--- src/rtl/vga_fb_arbiter.sv ---
// Frame-buffer arbiter: display refresh reads take absolute priority over
// writer requests on one single-port memory, with frame sync and stall stats.
module vga_fb_arbiter #(
   parameter int unsigned H_ACTIVE = 640,
   parameter int unsigned V_ACTIVE = 480,
   parameter int unsigned ADDR_W   = 19,
   parameter int unsigned DATA_W   = 16
) (
   input  logic              vga_clk,
   input  logic              reset_n,
   input  logic              blank_n,
   input  logic              vs,
   input  logic              wr_req,
   input  logic [ADDR_W-1:0] wr_addr,
   input  logic [DATA_W-1:0] wr_data,
   output logic              wr_ack,
   output logic              wr_err,
   output logic [ADDR_W-1:0] mem_addr,
   output logic [DATA_W-1:0] mem_wdata,
   output logic              mem_we_n,
   output logic              mem_oe_n,
   input  logic [DATA_W-1:0] mem_rdata,
   output logic [DATA_W-1:0] pix_data,
   output logic              pix_valid,
   output logic              frame_start,
   output logic [15:0]       stall_cnt,
   input  logic              stat_clr
);

   localparam int unsigned FB_SIZE = H_ACTIVE * V_ACTIVE;
   localparam logic [ADDR_W-1:0] PIX_LAST = ADDR_W'(FB_SIZE - 1);
   localparam logic [ADDR_W:0]   FB_LIMIT = (ADDR_W + 1)'(FB_SIZE);

   typedef enum logic [1:0] {IDLE, READ, WRITE, WGAP} state_e;

   state_e            state_q, state_d;
   logic [ADDR_W-1:0] pix_addr_q, pix_addr_d;
   logic [ADDR_W-1:0] mem_addr_q, mem_addr_d;
   logic [DATA_W-1:0] mem_wdata_q, mem_wdata_d;
   logic              mem_we_n_q, mem_we_n_d;
   logic              mem_oe_n_q, mem_oe_n_d;
   logic              rd_dly_q, rd_dly_d;
   logic [DATA_W-1:0] pix_data_q, pix_data_d;
   logic              pix_valid_q, pix_valid_d;
   logic              wr_ack_q, wr_ack_d;
   logic              wr_err_q, wr_err_d;
   logic              vs_q, vs_d;
   logic              vs_seen_q, vs_seen_d;
   logic              frame_start_q, frame_start_d;
   logic [15:0]       stall_cnt_q, stall_cnt_d;
   logic              vs_fall;
   logic              wr_in_range;

   // The very first sample after reset has no valid predecessor, so it never counts as a fall.
   assign vs_fall     = vs_seen_q & vs_q & ~vs;
   assign wr_in_range = ({1'b0, wr_addr} < FB_LIMIT);

   always_comb begin
      state_d       = state_q;
      pix_addr_d    = pix_addr_q;
      mem_addr_d    = mem_addr_q;
      mem_wdata_d   = mem_wdata_q;
      mem_we_n_d    = 1'b1;
      mem_oe_n_d    = 1'b1;
      rd_dly_d      = ~mem_oe_n_q;
      pix_data_d    = pix_data_q;
      pix_valid_d   = rd_dly_q;
      wr_ack_d      = 1'b0;
      wr_err_d      = 1'b0;
      vs_d          = vs;
      vs_seen_d     = 1'b1;
      frame_start_d = vs_fall;
      stall_cnt_d   = stall_cnt_q;

      if (blank_n) begin
         state_d = READ;
      end else if (state_q == WRITE) begin
         state_d = WGAP;
      end else if (wr_req && (state_q != WGAP)) begin
         state_d = WRITE;
      end else begin
         state_d = IDLE;
      end

      case (state_q)
         READ: begin
            mem_oe_n_d = 1'b0;
            mem_addr_d = pix_addr_q;
            pix_addr_d = (pix_addr_q == PIX_LAST) ? '0 : pix_addr_q + ADDR_W'(1);
         end
         WRITE: begin
            wr_ack_d = 1'b1;
            wr_err_d = ~wr_in_range;
            if (wr_in_range) begin
               mem_we_n_d  = 1'b0;
               mem_addr_d  = wr_addr;
               mem_wdata_d = wr_data;
            end
         end
         default: ;
      endcase

      // Read data arrives one cycle after the strobe; capture it on the following edge.
      if (rd_dly_q) begin
         pix_data_d = mem_rdata;
      end

      if (vs_fall) begin
         pix_addr_d = '0;
      end

      if (stat_clr) begin
         stall_cnt_d = '0;
      end else if (wr_req && (state_q != WRITE) && (stall_cnt_q != 16'hFFFF)) begin
         stall_cnt_d = stall_cnt_q + 16'd1;
      end
   end

   always_ff @(posedge vga_clk or negedge reset_n) begin
      if (!reset_n) begin
         state_q       <= IDLE;
         pix_addr_q    <= '0;
         mem_addr_q    <= '0;
         mem_wdata_q   <= '0;
         mem_we_n_q    <= 1'b1;
         mem_oe_n_q    <= 1'b1;
         rd_dly_q      <= 1'b0;
         pix_data_q    <= '0;
         pix_valid_q   <= 1'b0;
         wr_ack_q      <= 1'b0;
         wr_err_q      <= 1'b0;
         vs_q          <= 1'b1;
         vs_seen_q     <= 1'b0;
         frame_start_q <= 1'b0;
         stall_cnt_q   <= '0;
      end else begin
         state_q       <= state_d;
         pix_addr_q    <= pix_addr_d;
         mem_addr_q    <= mem_addr_d;
         mem_wdata_q   <= mem_wdata_d;
         mem_we_n_q    <= mem_we_n_d;
         mem_oe_n_q    <= mem_oe_n_d;
         rd_dly_q      <= rd_dly_d;
         pix_data_q    <= pix_data_d;
         pix_valid_q   <= pix_valid_d;
         wr_ack_q      <= wr_ack_d;
         wr_err_q      <= wr_err_d;
         vs_q          <= vs_d;
         vs_seen_q     <= vs_seen_d;
         frame_start_q <= frame_start_d;
         stall_cnt_q   <= stall_cnt_d;
      end
   end

   assign wr_ack      = wr_ack_q;
   assign wr_err      = wr_err_q;
   assign mem_addr    = mem_addr_q;
   assign mem_wdata   = mem_wdata_q;
   assign mem_we_n    = mem_we_n_q;
   assign mem_oe_n    = mem_oe_n_q;
   assign pix_data    = pix_data_q;
   assign pix_valid   = pix_valid_q;
   assign frame_start = frame_start_q;
   assign stall_cnt   = stall_cnt_q;

endmodule

--- config.mk ---
export PLATFORM = ihp-sg13g2
export DESIGN_NAME = vga_fb_arbiter
export DESIGN_NICKNAME = d
export VERILOG_FILES = /design/src/rtl/vga_fb_arbiter.sv
export SDC_FILE = /design/constraint.sdc
export NUM_CORES = 1
export LEC_CHECK = 0
export BUFFER_PORTS_ARGS = -buffer_cell sg13g2_buf_4
export CAP_MARGIN = 20
export CORE_ASPECT_RATIO = 0.75
export CORE_MARGIN = 18
export CORE_UTILIZATION = 25
export CTS_CLUSTER_DIAMETER = 60
export CTS_CLUSTER_SIZE = 7
export DETAILED_ROUTE_END_ITERATION = 10
export PLACE_DENSITY = 0.52
export SYNTH_ARGS = -nofsm -noshare
export SYNTH_HDL_FRONTEND = slang
export SYNTH_SLANG_ARGS = --single-unit
--- constraint.sdc ---
create_clock -name vga_clk -period 1.35 [get_ports vga_clk]
set_input_delay 0.135 -clock vga_clk [delete_from_list [all_inputs] [get_ports vga_clk]]
set_output_delay 0.135 -clock vga_clk [all_outputs]
set_load 0.01 [all_outputs]
# Word-level counts from Yosys, hierarchy flattened
# Index checks and enable logic that the tools add are counted.
dict set report classes {
  n_addsub 2
  order_cmp 1
  eq_ne 7
  mux 15
  n_bitwise 5
  reduce_logical 8
}
# cell n
set ops {}
lappend ops {{$mux W19} 4}
lappend ops {{$pmux W19 S2} 1}
lappend ops {{$mux W16} 2}
lappend ops {{$add A19 B1 Y19 const B} 1}
lappend ops {{$eq A19 B19 Y1 const B} 1}
lappend ops {{$lt A19 B19 Y1 const B} 1}
lappend ops {{$add A16 B1 Y16 const B} 1}
lappend ops {{$ne A16 B16 Y1 const B} 1}
lappend ops {{$mux W2} 3}
lappend ops {{$ne A2 B2 Y1 const B} 3}
lappend ops {{$reduce_bool A2 Y1} 3}
lappend ops {{$mux W1} 5}
lappend ops {{$reduce_and A2 Y1} 2}
lappend ops {{$logic_and A1 B1 Y1} 3}
lappend ops {{$not A1 Y1} 3}
lappend ops {{$and A1 B1 Y1} 2}
lappend ops {{$eq A2 B1 Y1 const B} 1}
lappend ops {{$eq A2 B2 Y1 const B} 1}
dict set report totals {
  reg_bits 97
  inputBits 57
  out_inout_bits 73
}

# Depth between registers and ports, before layout
# Gate-level depths: netlist of run 1.
dict set report depth {
  word_depth 5
  mapped_depth 7
}

# Worst setup path after synthesis of run 1
# OpenSTA, ideal clock, no wires.
dict set report synth_path {
  path_kind {reg-to-reg}
  start {register stall_cnt_q[0] (netlist: stall_cnt[0])}
  end {register stall_cnt_q[14] (netlist: stall_cnt[14])}
  setup_time_ns 0.126
  arrival_time_ns 0.977
  required_ns 1.224
  setup_slack_ns 0.248
  stages_incl_launch_ff 7
  n_path_buf 1
  path_cell_list {dfrbpq_1 -> and4_1 -> nand4_1 -> buf_1 -> nor2_1 -> and4_1 -> nor3_1}
}
dict set report synth_between {
  elab_chain_len 3
}
# element line
set synth_rtl {}
lappend synth_rtl {{start, declared} 50} ;# logic [15:0] stall_cnt_q, stall_cnt_d;
lappend synth_rtl {{start signal, assigned} 151} ;# stall_cnt_q <= stall_cnt_d;
lappend synth_rtl {{$add A16 B1 Y16 / $ne A16 B16 Y1 (equally long branches)} {115, 114}}
lappend synth_rtl {{$mux W16 / $logic_and A1 B1 Y1 (equally long branches)} 114} ;# end else if (wr_req && (state_q != WRITE) && (stall_cnt_q != 16'hFFFF)) begin
lappend synth_rtl {{$mux W16 / $reduce_bool A2 Y1 (equally long branches)} n/a}
# Several ways; a longest one is shown, not always the timed one. The select of a mux whose other input is x is not followed.
# A chain may end at the register's enable or synchronous reset.

# Worst setup path in the final report of run 1
dict set report layout_path {
  start {input wr_addr[14]}
  end {register mem_wdata_q[7] (netlist: mem_wdata[7])}
}
dict set report layout_between {
  elab_chain_len 2
}
# element line
set layout_rtl {}
lappend layout_rtl {{start, declared} 14} ;# input logic [ADDR_W-1:0] wr_addr,
lappend layout_rtl {{$lt A19 B19 Y1} 56} ;# assign wr_in_range = ({1'b0, wr_addr} < FB_LIMIT);
lappend layout_rtl {{$reduce_and A2 Y1 (no line)} n/a}
lappend layout_rtl {{end signal, assigned} 140} ;# mem_wdata_q <= mem_wdata_d;
lappend layout_rtl {{end, declared} 39} ;# logic [DATA_W-1:0] mem_wdata_q, mem_wdata_d;
# No other way between the ends.

==> impl_metrics.toml, run 1 <==
[global_routing]
vias_in_the_first_global_route = 3839
grt_antenna_before_repair = 0
maximum_number_of_pins_on_one_net_before_global_route_repair = 17
grt-ovfl-total = 0
grt_usage_pct = 5.37
grt_first_pass_wirelength_um = 27200

[outcome]
outcome = "finished with violations"
failed_checks = "max-fanout violations"

[setup_path]
worst_ep_arrival_time_ps = 1500
required_ps = 1540
worstSetupEndpointType = "flip-flop"
crit_path_max_fanout = 8
worstSetupPathType = "input pin to flip-flop"
critPathLaunchType = "input pin"

[synth]
synth_seq_area_share_pct = 61.7
ys_ff_latch = 97
postSynthAreaPerCell_um2 = 19.9
postSynthCellCount = 387
post_synth_main_area_contributors = "dfrbpq_1 (62%), mux2_1 (7.8%), nor2_1 (4.5%)"
synth_largest_area_cell = "dfrbpq_1"
synth_nets = 444
ys.warnings.count = 1
syn-cell-area_mm2 = 0.00771
ys_types = 31
synth_top_area_share_pct = 61.7

[floorplanning]
io-pin-count = 130
die-width_um = 239
row_count = 39
die_area_mm2 = 0.0449
core_area_mm2 = 0.0298
effective_utilization_at_floorplan_pct = 25.9
die_y_um = 188
n_tap_cell = 0

[cells_and_area]
area.growth.synth_to_final_pct = 47.4
layout_commonest_cell = "buf_4"
stdcell_count = 623
fill_cells = 1848
antenna-diode-count = 0
finalNetCount = 667
most-common-layout-cells = "buf_4 (129), dfrbpq_1 (97), inv_1 (67)"
layout-drive-gt1-share_pct = 26.8

[clocking]
path_clk_slew_ps = 30
tritoncts = "done"
ctsRootBufferMaster = "buf_8"
worst_skew_pair.late_latency_ps = 310
cts.sink_count = 97
number_of_buffers_created_by_cts = 17
htree_num_levels = 4
cts.path.max_buffers = 2

[timing]
timing.final.setup_violations = 0
relSlewSlack_pct = 89.7
grt_setup_unrepaired = "true"
finalCriticalPeriod_ps = 1310
hold_viol_final = 0
fin_setup_tns_ps = 0
number_of_max_fanout_violations_in_the_final_report = 1
worst_clock_skew_ps = 12.6
min_period_over_period_pct = 97.2
tightest_slew_ps = 259
max_freq_mhz = 762
final_max_slew_viol_count = 0

[drt]
vias_per_cell = 5.56
drt_iter0_markers = 168
detail-route-antenna-nets = 0
firstDrtPassIters = 4
routedWlPerCell_um = 28.6
drt_drc_violations_left = 0
totalWireLength_um = 17800
routed-via-count = 3461

[place]
place.detailed.hpwl_um = 13900
place.port_buffers = 129
numPlacedInstances = 548
gp_routability_congestion = 0.536

[min_path]
worst_hold_check_path_type = "input pin to flip-flop"

[pwr]
cellLeakagePower_nw = 1240
max-vdd-ir-drop_uv = 7650
power.density_mw_per_mm2 = 740

[run]
cap_viol_max_count = 0
-- cell families (layout without fill, tap and decap cells) --
| group | after synthesis | after routing | synth area share [%] |
|---|---|---|---|
| muxes | 33 | 33 | 7.77 |
| xor gates and xnor gates | 21 | 21 | 3.96 |
| DFF | 97 | 97 | 61.7 |
| other | 1 | 1 | 0.0942 |
| and+or+nand+nor | 128 | 128 | 15.2 |
| buffers and inverters | 65 | 301 | 4.99 |
| AOI/OAI and AO/OA | 42 | 42 | 6.33 |
-- synthesized netlist by cell type --
| library cell | instances |
|---|---|
| nand4_1 | 8 |
| or4_1 | 1 |
| nor2b_1 | 4 |
| nor3_1 | 10 |
| buf_1 | 9 |
| nand2b_2 | 2 |
| nor2_1 | 48 |
| nand3_1 | 7 |
| a21oi_1 | 14 |
| xnor2_1 | 9 |
| nor3_2 | 1 |
| nand2_2 | 1 |
| nand2_1 | 15 |
| xor2_1 | 12 |
| or3_1 | 2 |
| o21ai_1 | 8 |
| inv_1 | 52 |
| tiehi | 1 |
| or2_1 | 1 |
| nor2_2 | 1 |
| a21o_1 | 1 |
| and3_1 | 3 |
| and4_1 | 6 |
| nor4_1 | 3 |
| a221oi_1 | 19 |
| nand2b_1 | 6 |
| dfrbpq_1 | 97 |
| mux2_1 | 33 |
| buf_2 | 4 |
| and2_1 | 7 |
| nor4_2 | 2 |
-- power by group --
| group | internal (mW) | switching (mW) | total, mW |
|---|---|---|---|
| logic | 0.685 | 0.434 | 1.12 |
| clock network | 1.81 | 0.903 | 2.71 |
| registers | 4.41 | 0.172 | 4.58 |
-- worst paths after layout --
check	to	slack, ps	cells after the start	startpoint
min reg2reg	pix_valid_d$_DFF_PN0_	200	0	mem_oe_n$_DFF_PN1_
max reg2reg	stall_cnt[14]$_DFFE_PN0P_	130	7	stall_cnt[4]$_DFFE_PN0P_
max	mem_wdata[7]$_DFFE_PN0P_	40	7	wr_addr[14]
max in group asynchronous	pix_addr_q[11]$_DFFE_PN0P_	830	3	reset_n
min in group asynchronous	stall_cnt[5]$_DFFE_PN0P_	50	1	reset_n
min	mem_addr[6]$_DFFE_PN0P_	20	3	wr_addr[6]
-- layout make-up --
type / count / area [µm²] / area share, %
Sequential cell: 97 / 4750 / 41.8
Timing Repair Buffer: 217 / 2920 / 25.7
Multi-Input combinational cell: 224 / 2560 / 22.6
Clock buffer: 17 / 749 / 6.60
Inverter: 52 / 283 / 2.49
Clock inverter: 15 / 81.6 / 0.719
Tie cell: 1 / 7.26 / 0.0639
-- stage by stage --
step                      total power [mW]  instance area (µm²)  hold WS (ps)  setup WS (ps)  utilization [%]
final                                 8.41                11400          16.4           38.2             38.1
after global routing                  8.72                11400          4.81           4.22             38.1
after CTS                             8.47                11100         0.205           12.7             37.3
after detailed placement              5.67                 9820           209           32.6             32.9
after global placement                5.66                 9820           199           11.0             32.9
after floorplan                       4.96                 7710           186            248                -
-- critical path, cell delays in order --
cell and delay [ps]:
dlygate4sd3_1 360, buf_4 80, a21o_1 130, a221oi_1 210
buf_2 210, buf_2 180, mux2_1 190
-- repair_timing --
item | 4_1_cts | 5_1_grt
setup buffers | 0 | 2
setup endpoints to repair | 0 | 15
hold buffers | 28 | 13
gates resized for setup | 0 | 5
endpoints found under the hold margin | 32 | 13
-- layer usage --
metal	share of wire, %	global-route usage, %	up-vias	routed length, µm
Metal3	47	9.06	30	8360
Metal5	0	0	-	0
Metal4	0.81	0.0578	0	145
Metal2	52	12.7	1593	9340
Metal1	-	-	1838	-
-- state kept, by name, indices dropped and copies added (netlist names) --
register / flops
frame_start: 1
mem_oe_n: 1
pix_addr_q: 19
mem_addr: 19
vs_seen_q: 1
pix_valid_d: 1
mem_wdata: 16
wr_ack: 1
state_q: 2
mem_we_n: 1
wr_err: 1
vs_q: 1
stall_cnt: 16
pix_data: 16
pix_valid: 1
Power figures use the tool's default switching activity.
==> inputs of run 2 (changes only) <==
CELL_PAD_IN_SITES_DETAIL_PLACEMENT = 0   (was default)
CELL_PAD_IN_SITES_GLOBAL_PLACEMENT = 1   (was default)
PLACE_DENSITY = 0.6   (was 0.52)
==> impl_metrics.toml, run 2 (synthesis gave the netlist of run 1 again) <==
[timing]
min_period_over_period_pct = 93.8
worst_clock_skew_ps = 2.67
finalCriticalPeriod_ps = 1270
relSlewSlack_pct = 83.7
final_max_slew_viol_count = 0
number_of_max_fanout_violations_in_the_final_report = 1
grt_setup_unrepaired = "true"
timing.final.setup_violations = 0
tightest_slew_ps = 408
hold_viol_final = 0
max_freq_mhz = 789
hold_slack_ps = 25.4

[min_path]
hold_path_startpoint = "wr_addr[8]"
worstHoldEndpoint = "mem_addr[8]$_DFFE_PN0P_"
worstHoldPathCells = 3
worst_hold_check_path_type = "input pin to flip-flop"

[drt]
detail-route-antenna-nets = 0
detail_route.wirelength.metal2_um = 8880
vias_per_cell = 5.54
drt_iter0_markers = 125
metal3_wirelength_um = 8640
routed-via-count = 3326
routedWlPerCell_um = 29.4
firstDrtPassIters = 6
totalWireLength_um = 17600
drt_drc_violations_left = 0
route.metal4.wl_um = 99

[setup_path]
regToRegEndpoint = "mem_addr[11]$_DFFE_PN0P_"
critPathLaunchType = "flip-flop"
crit_path_max_fanout = 8
critPathMaxStageDelay_ps = 220
worst-r2r-setup-slack_ps = 80
worstSetupPathType = "flip-flop to flip-flop"
required_ps = 1500
critical_path.cell_chain = "nand2b_2, a221oi_1, buf_8, nor2_2, buf_2, a221oi_1"
worst_ep_arrival_time_ps = 1420
worst_r2r_startpoint = "state_q[0]$_DFF_PN0_"
reg2regPathDepth = 6
critical_path.slowest_cell = "dfrbpq_1"
worstSetupEndpointType = "flip-flop"
worst_path_most_repeated_cell = "a221oi_1"

[run]
cap_viol_max_count = 0

[global_routing]
grt_usage_pct = 5.25
maximum_number_of_pins_on_one_net_before_global_route_repair = 17
grt_antenna_before_repair = 0
vias_in_the_first_global_route = 3697
grt-ovfl-total = 0
grt_first_pass_wirelength_um = 26800

[pwr]
max-vdd-ir-drop_uv = 21700
power.density_mw_per_mm2 = 763
cellLeakagePower_nw = 1260

[clocking]
number_of_buffers_created_by_cts = 17
ctsRootBufferMaster = "buf_8"
worst_skew_pair.late_latency_ps = 290
cts.sink_count = 97
cts.path.max_buffers = 2
htree_num_levels = 4
path_clk_slew_ps = 30
tritoncts = "done"

[floorplanning]
row_count = 39
die-width_um = 239
die_y_um = 188
core_area_mm2 = 0.0298
io-pin-count = 130
n_tap_cell = 0
die_area_mm2 = 0.0449
effective_utilization_at_floorplan_pct = 25.9

[cells_and_area]
fill_cells = 1857
area.growth.synth_to_final_pct = 42.4
finalNetCount = 644
layout-drive-gt1-share_pct = 27.7
most-common-layout-cells = "buf_4 (130), dfrbpq_1 (97), inv_1 (67)"
fin_util_pct = 36.8
antenna-diode-count = 0
stdcell_area_mm2 = 0.0110
layout_commonest_cell = "buf_4"

[outcome]
failed_checks = "max-fanout violations"
outcome = "finished with violations"

[place]
place.port_buffers = 129
place.detailed.hpwl_um = 13900
post_dp_area_mm2 = 0.00984
gp_routability_congestion = 0.542
[run 2: cell count changes in the layout (fill, tap and decap cells not counted)]
cell / change
buf_2: -3
buf_1: +4
nor2_2: +1
buf_4: +1
dlygate4sd3_1: -25
nor2_1: -1
[run 2: how the worst max path moves through the flow]
stage | from | end | slack [ps]
after global placement | wr_addr[16] | mem_wdata[8]$_DFFE_PN0P_ | 60
after CTS | stall_cnt[0]$_DFFE_PN0P_ | stall_cnt[14]$_DFFE_PN0P_ | 60
after detailed placement | wr_addr[12] | mem_wdata[7]$_DFFE_PN0P_ | 50
final | state_q[0]$_DFF_PN0_ | mem_addr[11]$_DFFE_PN0P_ | 80
after floorplan | stall_cnt[0]$_DFFE_PN0P_ | stall_cnt[14]$_DFFE_PN0P_ | 250
after global routing | state_q[0]$_DFF_PN0_ | mem_addr[11]$_DFFE_PN0P_ | -0.7
[run 2: what timing repair did]
item,CTS,global route
endpoints found under the setup margin,0,16
hold endpoints to repair,14,6
hold buffers,10,6
setup buffers,0,3
gates resized for setup,0,5
[run 2: stage by stage]
| step | TNS, ps | instances | power [mW] | setup slack (ps) |
|---|---|---|---|---|
| finish | 0 | 600 | 8.37 | 83.3 |
| global route | -0.676 | 600 | 8.67 | -0.676 |
| CTS | 0 | 591 | 8.46 | 59.7 |
| detailed placement | 0 | 549 | 5.68 | 45.1 |
| global placement | 0 | 549 | 5.66 | 63.6 |
| floorplan | 0 | 387 | 4.96 | 248 |
[run 2: metal layers]
layer / GRT usage (%) / part of all wire (%)
Metal3: 9.59 / 49
Metal5: 0 / 0
Metal4: 0 / 0.56
Metal2: 11.6 / 50
[run 2: area by class of cell]
cell class	instances	area (µm²)	area share [%]
flip-flops and latches	97	4750	43.3
multi-input cells	224	2570	23.4
inverters	52	283	2.58
tie cells	1	7.26	0.0662
repair buffers	194	2530	23.1
clock inverters	15	81.6	0.744
clock buffers	17	749	6.83
[run 2: critical path, delay by kind of cell (launching register included)]
family	cells	cell delay, ps
AND/OR/NAND/NOR	2	270
flip-flops	1	220
buffers and inverters	2	300
AO/OA/AOI/OAI	2	340
[run 2: report_power, final]
part           switching (mW)  total, mW  internal [mW]
clock                   0.914       2.72           1.81
sequential              0.162       4.57           4.41
combinational           0.429       1.08          0.647
==> inputs of run 3 (changes only) <==
REMOVE_ABC_BUFFERS = 1   (was default)
==> impl_metrics.toml, run 3 (synthesis gave the netlist of run 1 again) <==
[outcome]
outcome = "finished with violations"
failed_checks = "max-fanout violations"

[min_path]
worst_hold_check_path_type = "input pin to flip-flop"

[setup_path]
worstSetupPathType = "flip-flop to flip-flop"
critPathMaxStageDelay_ps = 220
cpLargestDelayFamily = "buffers and inverters"
critPathLaunchType = "flip-flop"
worst_path_most_repeated_cell = "buf_2"
crit_path_max_fanout = 8
worst_ep_arrival_time_ps = 1460
required_ps = 1530
critical_path.slowest_cell = "dfrbpq_1"
sum_of_buffers_and_inverters_on_the_critical_path = 3
critical_path.cell_chain = "nand2b_2, a221oi_1, buf_4, buf_2, buf_2, mux2_1"
worstSetupEndpointType = "flip-flop"

[floorplanning]
row_count = 39
die-width_um = 239
io-pin-count = 130
die_y_um = 188
die_area_mm2 = 0.0449
core_area_mm2 = 0.0298
effective_utilization_at_floorplan_pct = 25.9
n_tap_cell = 0

[timing]
max_freq_mhz = 784
tightest_slew_ps = 287
relSlewSlack_pct = 88.6
final_max_slew_viol_count = 0
min_period_over_period_pct = 94.5
finalCriticalPeriod_ps = 1280
hold_viol_final = 0
worst_clock_skew_ps = 13.8
fin_setup_tns_ps = 0
timing.final.setup_violations = 0
final.setup.worst_slack_ps = 74.1
hold_slack_ps = 23.0
number_of_max_fanout_violations_in_the_final_report = 1
grt_setup_unrepaired = "false"

[global_routing]
global_route.peak_usage_layer = "Metal2"
vias_in_the_first_global_route = 3693
metal4_usage_in_global_routing_pct = 0
grt_first_pass_wirelength_um = 26100
gr-usage-metal2_pct = 11.9
maximum_number_of_pins_on_one_net_before_global_route_repair = 17
grtUsagemetal3_pct = 8.90
grt-ovfl-total = 0
grt_antenna_before_repair = 0
grt_usage_pct = 5.12

[drt]
drt_drc_violations_left = 0
totalWireLength_um = 17800
firstDrtPassIters = 4
detail_route.wirelength.metal2_um = 9430
routed-via-count = 3441
detail-route-antenna-nets = 0
vias_per_cell = 5.51
route.metal4.wl_um = 93
drt_iter0_markers = 128
metal3_wirelength_um = 8260
routedWlPerCell_um = 28.5

[clocking]
cts.path.max_buffers = 2
htree_num_levels = 4
worst_skew_pair.late_latency_ps = 300
cts.sink_count = 97
path_clk_slew_ps = 30
ctsRootBufferMaster = "buf_8"
tritoncts = "done"
number_of_buffers_created_by_cts = 17

[cells_and_area]
most-common-layout-cells = "buf_4 (130), dfrbpq_1 (97), inv_1 (67)"
stdcell_count = 625
area.growth.synth_to_final_pct = 47.4
fin_util_pct = 38.1
stdcell_area_mm2 = 0.0114
finalNetCount = 669
layout-drive-gt1-share_pct = 26.9
layout_commonest_cell = "buf_4"
antenna-diode-count = 0

[pwr]
max-vdd-ir-drop_uv = 12500
power.density_mw_per_mm2 = 739
cellLeakagePower_nw = 1250
post-layout-total-power_mw = 8.40

[place]
place.port_buffers = 129
numPlacedInstances = 548
place.detailed.hpwl_um = 13400
gp_routability_congestion = 0.519
post_dp_area_mm2 = 0.00982
detailedPlace.worstSlack_ps = 26.8

[run]
cap_viol_max_count = 0
[run 3: cell count changes in the layout (fill, tap and decap cells not counted), sizes merged]
cell | previous run | this run
buf | 195 | 196
dlygate4sd3 | 16 | 40
[run 3: area by class of cell]
class | instances | area [µm²]
Clock buffer | 17 | 749
Clock inverter | 15 | 81.6
Fill cell | 1824 | 18400
Inverter | 52 | 283
Multi-Input combinational cell | 224 | 2570
Sequential cell | 97 | 4750
Tie cell | 1 | 7.26
Timing Repair Buffer | 219 | 2920
[run 3: path summary, 6_finish.rpt]
path	from	to	slack, ps	depth (start not counted)
worst min-delay path	wr_addr[13]	mem_addr[13]$_DFFE_PN0P_	20	3
worst max register to register	state_q[0]$_DFF_PN0_	mem_wdata[10]$_DFFE_PN0P_	70	6
worst max-delay path	state_q[0]$_DFF_PN0_	mem_wdata[10]$_DFFE_PN0P_	70	6
worst min register to register	mem_oe_n$_DFF_PN1_	pix_valid_d$_DFF_PN0_	200	0
min in group asynchronous	reset_n	mem_addr[2]$_DFFE_PN0P_	40	1
max in group asynchronous	reset_n	stall_cnt[5]$_DFFE_PN0P_	840	3
[run 3: power breakdown]
group,switching (mW),internal [mW]
registers,0.173,4.41
logic,0.427,0.680
clock network,0.902,1.81
total,1.50,6.89
[run 3: routing by layer]
| metal | part of all wire, % | up-vias |
|---|---|---|
| Metal4 | 0.52 | 0 |
| Metal3 | 46 | 11 |
| Metal2 | 53 | 1578 |
| Metal5 | 0 | - |
| Metal1 | - | 1852 |
[run 3: repair_timing]
action | 4_1_cts | 5_1_grt
resized for setup | 0 | 3
cloned | 0 | 0
pin swaps | 1 | 0
setup endpoints to repair | 1 | 11
endpoints found under the hold margin | 18 | 26
hold buffers | 14 | 26
setup buffers | 1 | 4
[run 3: worst min-delay path, stage by stage]
cell      delay (ps)
buf_4             60
nor2b_1           50
a221oi_1          40
